`src/rtl/pc_gen.sv`:
```
// ---------------------------------------------------------------------------
// pc_gen -- program counter generator with optional return-address stack.
//
// Every clock the registered fetch address moves to its next value. The
// sources, highest priority first, are:
//   exc_req -> EXC_VEC, eret -> epc, stall -> hold, branch -> pc + offset,
//   jump -> jump_addr, otherwise pc + 4.
// exc_req and eret act as a flush, so they win over stall. All address
// arithmetic wraps modulo 2^WIDTH.
//
// fetch_err is a combinational decode of pc. It is 1 when pc is not
// word-aligned or lies outside [IMEM_LO, IMEM_HI]. It has no effect on how
// pc is sequenced.
//
// Optional feature (macro PC_GEN_RAS_EN): a circular return-address stack
// with RAS_DEPTH entries. When the stack is full, a push overwrites the
// oldest entry and sets the sticky ras_ovf. When the macro is not defined,
// ras_top, ras_valid and ras_ovf are tied to 0 and ras_push/ras_pop are
// ignored.
//
// Ports
//   clk, rst_n        clock (posedge), asynchronous active-low reset
//   stall, branch, jump, exc_req, eret
//                     per-cycle PC control requests
//   ras_push, ras_pop return-address-stack requests
//   offset            branch offset
//   jump_addr         jump target
//   epc               exception return address
//   ras_push_data     link address to push
//   pc                registered fetch address
//   fetch_err         pc misaligned or outside the legal fetch range
//   ras_top           predicted return address (0 when the stack is empty)
//   ras_valid         stack is non-empty
//   ras_ovf           sticky flag: a push overwrote an entry
// ---------------------------------------------------------------------------
module pc_gen #(
  parameter int               WIDTH     = 32,
  parameter logic [WIDTH-1:0] RESET_VEC = WIDTH'(32'h0000_3000),
  parameter logic [WIDTH-1:0] EXC_VEC   = WIDTH'(32'h0000_4180),
  parameter logic [WIDTH-1:0] IMEM_LO   = WIDTH'(32'h0000_3000),
  parameter logic [WIDTH-1:0] IMEM_HI   = WIDTH'(32'h0000_6FFC),
  parameter int               RAS_DEPTH = 4
) (
  input  logic             clk,
  input  logic             rst_n,
  input  logic             stall,
  input  logic             branch,
  input  logic             jump,
  input  logic             exc_req,
  input  logic             eret,
  input  logic             ras_push,
  input  logic             ras_pop,
  input  logic [WIDTH-1:0] offset,
  input  logic [WIDTH-1:0] jump_addr,
  input  logic [WIDTH-1:0] epc,
  input  logic [WIDTH-1:0] ras_push_data,
  output logic [WIDTH-1:0] pc,
  output logic             fetch_err,
  output logic [WIDTH-1:0] ras_top,
  output logic             ras_valid,
  output logic             ras_ovf
);

  // -------------------------------------------------------------------------
  // PC sequencing
  // -------------------------------------------------------------------------
  logic [WIDTH-1:0] pc_next;

  // NOTE: combinational blocks assign a default first, so no path can leave
  // pc_next unassigned and infer a latch.
  always_comb begin
    pc_next = pc + WIDTH'(4);
    if (exc_req)     pc_next = EXC_VEC;
    else if (eret)   pc_next = epc;
    else if (stall)  pc_next = pc;
    else if (branch) pc_next = pc + offset;
    else if (jump)   pc_next = jump_addr;
  end

  // NOTE: sequential state uses non-blocking assignments only, so every
  // register samples the values from before the clock edge.
  always_ff @(posedge clk or negedge rst_n) begin
    if (!rst_n) pc <= RESET_VEC;
    else        pc <= pc_next;
  end

  assign fetch_err = (pc[1:0] != 2'b00) || (pc < IMEM_LO) || (pc > IMEM_HI);

`ifdef PC_GEN_RAS_EN
  // -------------------------------------------------------------------------
  // Return-address stack: circular buffer, top_q indexes the newest entry
  // -------------------------------------------------------------------------
  localparam int PTR_W = $clog2(RAS_DEPTH);
  localparam int CNT_W = $clog2(RAS_DEPTH + 1);
  localparam logic [PTR_W-1:0] PTR_LAST = PTR_W'(RAS_DEPTH - 1);
  localparam logic [CNT_W-1:0] CNT_MAX  = CNT_W'(RAS_DEPTH);

  logic [WIDTH-1:0] ras_mem [RAS_DEPTH];
  logic [PTR_W-1:0] top_q;
  logic [PTR_W-1:0] top_inc;
  logic [PTR_W-1:0] top_dec;
  logic [CNT_W-1:0] count_q;
  logic             ovf_q;
  logic             ras_en;
  logic             do_push;
  logic             do_pop;
  logic             do_replace;
  logic             wr_en;
  logic [PTR_W-1:0] wr_idx;

  // The pointer wraps explicitly, so RAS_DEPTH need not be a power of two.
  assign top_inc = (top_q == PTR_LAST) ? '0 : top_q + PTR_W'(1);
  assign top_dec = (top_q == '0) ? PTR_LAST : top_q - PTR_W'(1);

  // A stall freezes the stack unless an exception flushes the stall.
  assign ras_en = !stall || exc_req;

  // Push and pop in the same cycle replace the top entry. On an empty stack
  // the pop has nothing to cancel, so the pair behaves as a plain push.
  assign do_push    = ras_en && ras_push && (!ras_pop || count_q == '0);
  assign do_replace = ras_en && ras_push && ras_pop && count_q != '0;
  assign do_pop     = ras_en && ras_pop && !ras_push && count_q != '0;

  assign wr_en  = do_push || do_replace;
  assign wr_idx = do_push ? top_inc : top_q;

  // NOTE: the entry storage has no reset; count_q == 0 already marks every
  // entry invalid. The write is gated by rst_n so that an edge arriving
  // during reset does not leave a partial update behind.
  always_ff @(posedge clk) begin
    if (rst_n && wr_en) ras_mem[wr_idx] <= ras_push_data;
  end

  always_ff @(posedge clk or negedge rst_n) begin
    if (!rst_n) begin
      top_q   <= '0;
      count_q <= '0;
      ovf_q   <= 1'b0;
    end else if (do_push) begin
      // When the stack is full, top_inc lands on the oldest entry, so the
      // push overwrites it.
      top_q <= top_inc;
      if (count_q == CNT_MAX) ovf_q   <= 1'b1;
      else                    count_q <= count_q + CNT_W'(1);
    end else if (do_pop) begin
      top_q   <= top_dec;
      count_q <= count_q - CNT_W'(1);
    end
  end

  assign ras_valid = (count_q != '0);
  assign ras_top   = ras_valid ? ras_mem[top_q] : '0;
  assign ras_ovf   = ovf_q;
`else
  // With the stack compiled out, its request inputs are ignored.
  logic unused_ras;
  assign unused_ras = ^{ras_push, ras_pop, ras_push_data};

  assign ras_top   = '0;
  assign ras_valid = 1'b0;
  assign ras_ovf   = 1'b0;
`endif

endmodule

```
`config.mk`:
```
export PLATFORM = ihp-sg13g2
export DESIGN_NAME = pc_gen
export DESIGN_NICKNAME = d
export VERILOG_FILES = /design/src/rtl/pc_gen.sv
export SDC_FILE = /design/constraint.sdc
export NUM_CORES = 1
export LEC_CHECK = 0
export BUFFER_PORTS_ARGS = -buffer_cell sg13g2_buf_2
export CAP_MARGIN = 20
export CORE_UTILIZATION = 54
export DETAILED_ROUTE_END_ITERATION = 6
export GPL_TIMING_DRIVEN = 0
export PLACE_DENSITY = 0.87
export SETUP_SLACK_MARGIN = 0.05
export SYNTH_ARGS = -nofsm -noshare
export SYNTH_HDL_FRONTEND = slang
export SYNTH_SLANG_ARGS = --single-unit
```
`constraint.sdc`:
```
create_clock -name clk -period 2.8 [get_ports clk]
set_input_delay 0.14 -clock clk [delete_from_list [all_inputs] [get_ports clk]]
set_output_delay 0.14 -clock clk [all_outputs]
set_load 0.05 [all_outputs]
```
Yosys cells after proc, flatten, opt, wreduce, memory -nomap -nowiden

Index checks and enable logic that the tools add are counted.

Multiplexer cells: 5
Add/sub/neg operators: 2
Order comparisons: 2
Equal/unequal tests: 1
Reductions and logical operators: 3

Operator list:

| cell                    | number |
|---|---|
| $mux W32                | 5 |
| $add A32 B3 Y32 const B | 1 |
| $add A32 B32 Y32        | 1 |
| $gt A32 B15 Y1 const B  | 1 |
| $lt A32 B14 Y1 const B  | 1 |
| $ne A3 B1 Y1 const B    | 1 |
| $logic_or A1 B1 Y1      | 2 |
| $reduce_bool A2 Y1      | 1 |

Bits of input ports: 137
Register bits: 32
Logic and storage cells: 14

Depth between registers and ports, before layout

Gate-level depths: netlist of run 1.

Depth after elaboration: 6
Depth in mapped cells: 14

Worst setup path after synthesis of run 1

OpenSTA, ideal clock, no wires.

Kind: register to register
Start: register pc[3]
End: register pc[30]
Clock period less this slack: 2.234 ns
Arrival time: 2.113 ns
Setup slack: 0.566 ns
Cell stages (with the launch flop): 14
Cell sequence: dfrbpq_1 > buf_16 > and4_1 > buf_8 > nand4_1 > or4_2 > nor2_2 > nand3_1 > nor3_2 > nand4_1 > or4_1 > nand3_1 > a22oi_1 > a21oi_2

Longest elaborated chain between the ends: 6
Elaborated cells between the ends (all ways): 7
Those cells by class: add/sub (2); mux (5)

RTL lines:

| element                | line | RTL |
|---|---|---|
| start, declared        | 57   | `output logic [WIDTH-1:0] pc,` |
| start signal, assigned | 84   | `else pc <= pc_next;` |
| $add A32 B3 Y32        | 72   | `pc_next = pc + WIDTH'(4);` |
| $mux W32               | 77   | `else if (jump) pc_next = jump_addr;` |
| $mux W32 *             | 76   | `else if (branch) pc_next = pc + offset;` |
| $mux W32 *             | 75   | `else if (stall) pc_next = pc;` |
| $mux W32 *             | 74   | `else if (eret) pc_next = epc;` |
| $mux W32 *             | 73   | `if (exc_req) pc_next = EXC_VEC;` |

Mark *: on every way between the ends. The rest lies on a longest branch, timed or not. The select of a mux whose other input is x is not followed.
A chain may end at the register's enable or synchronous reset.

Worst setup path after layout of run 1

Start: register pc[4]
End: register pc[30]

Same word-level chain as after synthesis.

==> results.cfg, run 1 <==
[cts]
numCtsBuffers = 9
cts_buffer_depth = 2
clock_sinks = 32
cts-root-buf = buf_4
clk_pin_slew_worst_paths_ps = 50
clock_latency_ps = 240
hold_buffers = 0
postCtsSetupBuffers = 0
ctsResizeCount = 0
cts_tree = built
htreeDepth = 3

[drt]
vias = 6422
wirelength_um = 28900
drt-pass1-iter-count = 5
wl_per_cell_um = 28.6
vias_per_cell = 6.35
drc = 0
ant_nets = 0
drtIter0Drc = 624

[worst_setup_path]
setup.worst_path.class = flop to flop
cp_num_buf_inv = 4
cp_data_required_time_ps = 2900
r2r_end = pc[30]
cp-end-kind = flop
max_stage_delay_ps = 280
crit_path_start_kind = flop
path_max_fanout = 8
cp_cell_sequence = buf_16, buf_1, and4_1, buf_8, nand4_1, buf_4, or4_2, nor2_2, nand3_1, nor3_2, nand4_1, or4_1, nand3_1, a22oi_1, a21oi_2
critPathArrivalTime_ps = 2650
reg2reg_from = pc[4]
critPathTopFamily = simple AND/OR/NAND/NOR gates
r2r_cells = 15
cp_slowest_cell = or4_2
r2r_slack_ps = 250

[pwr]
power_density_nw_per_um2 = 151
leakage_nw = 409
ir_drop_mv = 3.14

[yosys]
ys_seq_area_share_pct = 17.0
synth-seq-cells = 32
synth_ff_type = dfrbpq_1
synth_area_um2 = 9230
yosysUniqueCellTypes = 43
avgSynthCellArea_um2 = 11.8
yosysWarnings = 1
synthCells = 784

[layout]
largest_register_ffs = 32
n_fill_cell = 929
nNetsFinal = 1151
finalInstanceArea_um2 = 11200
diodes = 0
largestRegisters = pc: 32 flops
area_delta_synth_final_pct = 21.2
final_common_cell = buf_1
regMostFlops = pc
layout-drive-gt1-share_pct = 17.7
finalNonFillerCells = 1012
final_cell_mix = buf_1 (135), buf_2 (128), o21ai_1 (85), a21oi_1 (81)

[die]
die_w_um = 166
initial_core_util_pct = 55.2
dieArea_um2 = 27500
rows = 34
io_pins = 204
core_um2 = 16700
tap-cell-count = 0
die_y_um = 166

[sta]
setup_tns_ps = 0
drv_fanout = 0
fin_crit_ps = 2550
fin_skew_ps = 11.2
rsz0062_at_grt = no
period_share_pct = 91.0
setup_violations = 0
tightestPinTransition_ps = 437
fmax_mhz = 392
relSlewSlack_pct = 82.6
finalHoldViolCount = 0
final-max-slew-violation-count = 0

[place]
dp_cells = 1002
place_hpwl_um = 23700
placed_area_um2 = 11000
gp_congestion = 0.565
io_buffers = 125

[hold_path]
min_delay_path_depth = 3
worstHoldEndpoint = pc[15]
hp-start = epc[15]
hold_path.class = primary input to flop

[grt]
gr-usage-all-layers_pct = 13.7
grt-ovfl-total = 0
antenna_found_initial = 0
grt_start_max_net_pins = 9
grt_pass1_vias = 6213
grt_pass1_wl_um = 42700

[outcome]
status = finished clean

[job]
cap_violations = 0
-- synth_stat cells, types with 3 or more instances --
cell type  instances  area (µm²)
a221oi_1          23         334
nor3_1            24         218
buf_8             23         543
o21ai_1           85         771
buf_1             75         544
a21oi_1           81         735
xnor2_1           31         450
a21o_1            18         229
nand2b_1          25         227
nand2_1           73         530
nand3b_1           3        38.1
nor4_1             8        87.1
nor2b_1            6        54.4
nand3_1           37         336
buf_16             5         227
or4_1              5        72.6
nor2_1            73         530
inv_1             31         169
and2_1            17         154
nand4_1           13         142
mux2_1            16         290
and4_1             6        87.1
or2_1             10        90.7
xor2_1            15         218
or3_1              6        76.2
and3_1             9         114
a22oi_1           17         184
dfrbpq_1          32        1570
buf_2              3        27.2
-- power by group --
part / internal [mW] / switching, mW
sequential: 0.653 / 0.0204
clock: 0.118 / 0.135
combinational: 0.307 / 0.457
total: 1.08 / 0.613
-- metrics by stage --
| stage | utilization, % | setup WS, ps | total power [mW] | hold slack (ps) |
|---|---|---|---|---|
| after floorplan | - | 566 | 1.20 | 236 |
| after CTS | 66.8 | 237 | 1.67 | 73.3 |
| after global placement | 63.4 | 353 | 1.38 | 314 |
| final | 66.9 | 252 | 1.69 | 84.3 |
| after detailed placement | 66.0 | 274 | 1.42 | 315 |
| after global routing | 66.9 | 50.3 | 1.77 | 64.2 |
-- layout make-up --
cell class | count | area [µm²] | share of cell area, %
Buffer | 107 | 1360 | 12.1
Sequential cell | 32 | 1570 | 14.0
Clock buffer | 9 | 131 | 1.17
Tie cell | 34 | 247 | 2.21
Inverter | 33 | 187 | 1.67
Timing Repair Buffer | 186 | 1580 | 14.2
Multi-Input combinational cell | 611 | 6110 | 54.6
-- cell families after synthesis --
kind of cell / synth area share [%]
DFF: 17.0
muxes: 3.15
and+or+nand+nor: 31.3
AOI/OAI and AO/OA: 24.6
xor gates and xnor gates: 7.24
other: 0.0787
buffers and inverters: 16.7
-- worst min-delay path: stages --
cell and delay (ps):
buf_2 70, nand2_1 30, o21ai_1 40
-- worst max path at each step --
stage,from,endpoint,slack (ps),cells after the start
CTS,pc[4],pc[30],240,14
global route,pc[2],pc[31],50,15
floorplan,pc[3],pc[30],570,13
finish,pc[4],pc[30],250,15
detailed placement,pc[4],pc[30],270,14
global placement,pc[0],pc[31],350,14
-- routing by layer --
metal   vias to the layer above  GRT usage [%]  routed length, µm
Metal1                     3144              -                  -
Metal4                       50           2.20               3510
Metal2                     2764           31.8              12400
Metal5                        -          0.292                419
Metal3                      464           21.9              12600
Note: power is estimated with default switching activity, not from simulation.
==> inputs of run 2 (changes only) <==
--- a/config.mk
+++ b/config.mk
@@ -10,7 +10,8 @@
 export CORE_UTILIZATION = 54
 export DETAILED_ROUTE_END_ITERATION = 6
 export GPL_TIMING_DRIVEN = 0
-export PLACE_DENSITY = 0.87
+export PLACE_DENSITY = 0.81
+export RECOVER_POWER = 50
 export SETUP_SLACK_MARGIN = 0.05
 export SYNTH_ARGS = -nofsm -noshare
 export SYNTH_HDL_FRONTEND = slang
==> run 2 against run 1 <==
- global-route usage increased by 0.14 points
- combinational power fell by 1%
- first-iteration DRC count shrank 16%
- sequential cell count is the same
- non-clock buffer count increased by 1
- count of clock-buffer cells in the layout stayed put
- critical path type unchanged
- sequential share of layout area rose by 0.055 points
- sequential power hardly changed
- routed wire length decreased by 0.37%
- via count decreased by 0.40%
==> results.cfg, run 2 (synthesis results as in run 1) <==
[cts]
htreeDepth = 3
clk_pin_slew_worst_paths_ps = 40
cts-root-buf = buf_4
cts_tree = built
cts_buffer_depth = 2
numCtsBuffers = 9
clock_latency_ps = 240
clock_sinks = 32

[pwr]
pwr-share-seq_pct = 40.1
combPwrFrac_pct = 44.9
p_sw_share_pct = 36.0
power_density_nw_per_um2 = 151
design_power_total_mw = 1.68
switchingPower_mw = 0.605
clock_power_share_pct = 15.0
leakage_nw = 397
ir_drop_mv = 1.81
intPower_mw = 1.07

[die]
dieArea_um2 = 27500
die_w_um = 166
die_y_um = 166
tap-cell-count = 0
core_um2 = 16700
initial_core_util_pct = 55.2
io_pins = 204
rows = 34

[worst_setup_path]
critPathArrivalTime_ps = 2670
cp-startpoint = pc[4]
crit_path_start_kind = flop
reg2reg_from = pc[4]
setup.worst_path.class = flop to flop
path_max_fanout = 8
r2r_cells = 14
cp-end-kind = flop
cp_data_required_time_ps = 2910

[grt]
gr-usage-all-layers_pct = 13.9
grt_pass1_vias = 6101
grt-ovfl-total = 0
antenna_found_initial = 0
grt_pass1_wl_um = 43200
grt_start_max_net_pins = 9

[sta]
fmax_mhz = 391
rsz0062_at_grt = no
setup_slack_ps = 241
drv_fanout = 0
final-max-slew-violation-count = 0
setup_tns_ps = 0
fin_skew_ps = 8.65
period_share_pct = 91.4
finalHoldViolCount = 0
fin_crit_ps = 2560
setup_violations = 0
relSlewSlack_pct = 82.2
tightestPinTransition_ps = 448

[layout]
final_cell_mix = buf_1 (161), buf_2 (104), o21ai_1 (85), a21oi_1 (81)
utilization_pct = 66.6
n_fill_cell = 995
nNetsFinal = 1152
diodes = 0
area_delta_synth_final_pct = 20.7
final_common_cell = buf_1
finalInstanceArea_um2 = 11100
largestRegisters = pc: 32 flops
largest_register_ffs = 32
layout-drive-gt1-share_pct = 15.2
regMostFlops = pc

[place]
placed_area_um2 = 11000
place_hpwl_um = 23700
place_ws_ps = 234
gp_congestion = 0.547
io_buffers = 125

[hold_path]
hp-start = epc[15]
min_delay_path_depth = 3
hold_path.class = primary input to flop

[job]
cap_violations = 0

[drt]
drtIter0Drc = 524
wl_per_cell_um = 28.4
drc = 0
vias = 6396
wirelength_um = 28800
drt-pass1-iter-count = 4
vias_per_cell = 6.31
ant_nets = 0

[outcome]
status = finished clean
[run 2: changes by cell type in the layout (fill, tap and decap cells not counted)]
cell,before,now
buf_1,135,161
buf_2,128,104
buf_4,11,10
[run 2: stage by stage]
step           cells  hold slack (ps)
2_1_floorplan    817              236
3_3_place_gp     942              305
3_5_place_dp    1002              304
4_1_cts         1011             53.3
5_1_grt         1013             36.9
6_report        1013             66.4
[run 2: path summary, 6_finish.rpt]
kind,slack [ps],endpoint
max in group asynchronous,1910,pc[20]
max reg2reg,240,pc[30]
min in group asynchronous,300,pc[30]
min,70,pc[15]
max,240,pc[30]
min reg2reg,500,pc[31]
[run 2: final cells by class]
class	instances	area [µm²]	area share (%)
Buffer	107	1360	12.2
Clock buffer	9	131	1.17
Inverter	33	187	1.68
Multi-Input combinational cell	611	6110	54.9
Sequential cell	32	1570	14.1
Tie cell	34	247	2.22
Timing Repair Buffer	187	1540	13.8
[run 2: critical path, stage by stage, from the launching register on]
cell and delay [ps]:
dfrbpq_1 230, buf_16 90, buf_1 160, and4_1 220, buf_8 90, nand4_1 250
or4_2 370, nor2_2 110, nand3_1 180, nor3_2 170, nand4_1 180, or4_1 190
nand3_1 50, a22oi_1 90, a21oi_2 60
[run 2: power by group through the flow]
stage,Combinational [mW],Clock (mW),Sequential (mW)
after floorplan,0.472,0,0.733
after global placement,0.708,0,0.680
after detailed placement,0.741,0,0.680
after CTS,0.744,0.254,0.673
after global routing,0.812,0.276,0.676
final,0.754,0.251,0.673
[run 2: layer usage]
layer	global-route usage [%]	vias up	wire, µm
Metal5	0	-	151
Metal4	1.28	24	3070
Metal3	21.7	404	12700
Metal2	34.1	2825	12900
Metal1	-	3143	-
[run 2: what timing repair did]
action / CTS / global route
resized for setup: 0 / 0
setup buffers: 0 / 2
setup endpoints to repair: 0 / 2
hold buffers: 0 / 0
==> inputs of run 3 (changes only) <==
--- a/config.mk
+++ b/config.mk
@@ -7,10 +7,12 @@
 export LEC_CHECK = 0
 export BUFFER_PORTS_ARGS = -buffer_cell sg13g2_buf_2
 export CAP_MARGIN = 20
-export CORE_UTILIZATION = 54
+export CELL_PAD_IN_SITES_DETAIL_PLACEMENT = 0
+export CELL_PAD_IN_SITES_GLOBAL_PLACEMENT = 1
+export CORE_UTILIZATION = 42
 export DETAILED_ROUTE_END_ITERATION = 6
 export GPL_TIMING_DRIVEN = 0
-export PLACE_DENSITY = 0.81
+export PLACE_DENSITY = 0.87
 export RECOVER_POWER = 50
 export SETUP_SLACK_MARGIN = 0.05
 export SYNTH_ARGS = -nofsm -noshare
==> constraint.sdc (replaced) <==
create_clock -name clk -period 3.1 [get_ports clk]
set_input_delay 0.155 -clock clk [delete_from_list [all_inputs] [get_ports clk]]
set_output_delay 0.155 -clock clk [all_outputs]
set_load 0.05 [all_outputs]
==> run 3 against run 2 <==
- via count is essentially flat
- fmax shrank 2.9%
- worst hold slack gained 90 ps
- global-route usage shrank 1.9 points
- die area grew 22%
- first-iteration DRC count grew 0.38%
- critical path type unchanged
==> results.cfg, run 3 (synthesis results as in run 1) <==
[outcome]
status = finished clean

[cts]
clock_latency_ps = 180
clock_sinks = 32
clk_pin_slew_worst_paths_ps = 30
cts_buffer_depth = 2
hold_buffers = 0
cts-root-buf = buf_8
cts_tree = built
htreeDepth = 3
postCtsSetupBuffers = 0
ctsResizeCount = 0
numCtsBuffers = 9

[layout]
n_fill_cell = 1366
final_common_cell = buf_1
regArea_um2 = 1570
final_cell_mix = buf_1 (167), buf_2 (96), o21ai_1 (85), a21oi_1 (81)
largest_register_ffs = 32
multi_input_area_um2 = 6110
largestRegisters = pc: 32 flops
regMostFlops = pc
nNetsFinal = 1150
area_delta_synth_final_pct = 21.3
layout-drive-gt1-share_pct = 14.4
utilization_pct = 52.7
diodes = 0

[sta]
finalHoldViolCount = 0
tightestPinTransition_ps = 490
fmax_mhz = 379
final-max-slew-violation-count = 0
drv_fanout = 0
period_share_pct = 85.0
rsz0062_at_grt = no
fin_skew_ps = 7.25
fin_crit_ps = 2640
setup_tns_ps = 0
setup_violations = 0
relSlewSlack_pct = 80.5

[die]
die_y_um = 183
dieArea_um2 = 33600
initial_core_util_pct = 43.4
tap-cell-count = 0
rows = 38
core_um2 = 21200
io_pins = 204
die_w_um = 183

[worst_setup_path]
cp_data_required_time_ps = 3140
cp-end-kind = flop
cp_slowest_cell = or4_2
cp_cell_sequence = buf_16, buf_1, and4_1, buf_8, nand4_1, or4_2, nor2_2, nand3_1, nor3_2, nand4_1, or4_1, nand3_1, a22oi_1, a21oi_2
crit_path_start_kind = flop
path_max_fanout = 8
max_stage_delay_ps = 350
setup.worst_path.class = flop to flop
critPathArrivalTime_ps = 2670

[drt]
vias_per_cell = 6.32
wl_per_cell_um = 30.0
wirelength_um = 30400
drtIter0Drc = 526
drt-pass1-iter-count = 5
drc = 0
vias = 6394
ant_nets = 0

[pwr]
leakage_nw = 674
ir_drop_mv = 2.11
design_power_total_mw = 1.65
power_density_nw_per_um2 = 148

[grt]
grt_start_max_net_pins = 9
grt_pass1_wl_um = 44700
grt-ovfl-total = 0
antenna_found_initial = 0
grt_pass1_vias = 6335
gr-usage-all-layers_pct = 12.0

[place]
place_hpwl_um = 25000
io_buffers = 125
gp_congestion = 0.552

[hold_path]
hold_path.class = primary input to flop

[job]
cap_violations = 0
## run 3: changes by cell type in the layout (fill, tap and decap cells not counted)
cell and delta:
buf_4 -9, buf_8 +9, buf_2 -8, buf_1 +6
## run 3: cell type report
type / instances / share of cell area (%)
multi-input combinational: 611 / 54.6
sequential: 32 / 14.0
timing repair buffer: 185 / 13.5
buffer: 107 / 12.1
tie: 34 / 2.21
clock buffer: 9 / 1.90
inverter: 33 / 1.67
## run 3: power breakdown
group	total [mW]	switching (mW)	internal, mW
sequential	0.610	0.0184	0.592
clock	0.355	0.142	0.213
combinational	0.688	0.417	0.271
## run 3: routing by layer
| metal | wire [µm] | global-route usage [%] |
|---|---|---|
| Metal2 | 13300 | 27.1 |
| Metal3 | 14400 | 20.5 |
| Metal4 | 2440 | 0.989 |
| Metal5 | 199 | 0.0737 |
## run 3: path summary, 6_finish.rpt
check                           endpoint  cells after the start   start  slack, ps
worst max-delay path              pc[30]                     14   pc[4]        460
worst min-delay path               pc[9]                      3  epc[9]        160
worst max register to register    pc[30]                     14   pc[4]        460
worst min register to register     pc[1]                      2   pc[1]        470
max in group asynchronous         pc[18]                      4   rst_n       2060
min in group asynchronous         pc[25]                      2   rst_n        380
## run 3: stage by stage
step | area [µm²] | instances | hold WS, ps | setup WS [ps]
after floorplan | 9470 | 817 | 251 | 866
after global placement | 10600 | 942 | 328 | 550
after detailed placement | 11000 | 1002 | 335 | 544
after CTS | 11200 | 1011 | 142 | 499
after global routing | 11200 | 1011 | 150 | 270
final | 11200 | 1011 | 157 | 464
## run 3: critical path, delay by kind of cell, from the launching register on
family | cells | cell delay [ps]
DFF | 1 | 220
buffers and inverters | 3 | 330
and+or+nand+nor | 9 | 1770
AOI/OAI and AO/OA | 2 | 170
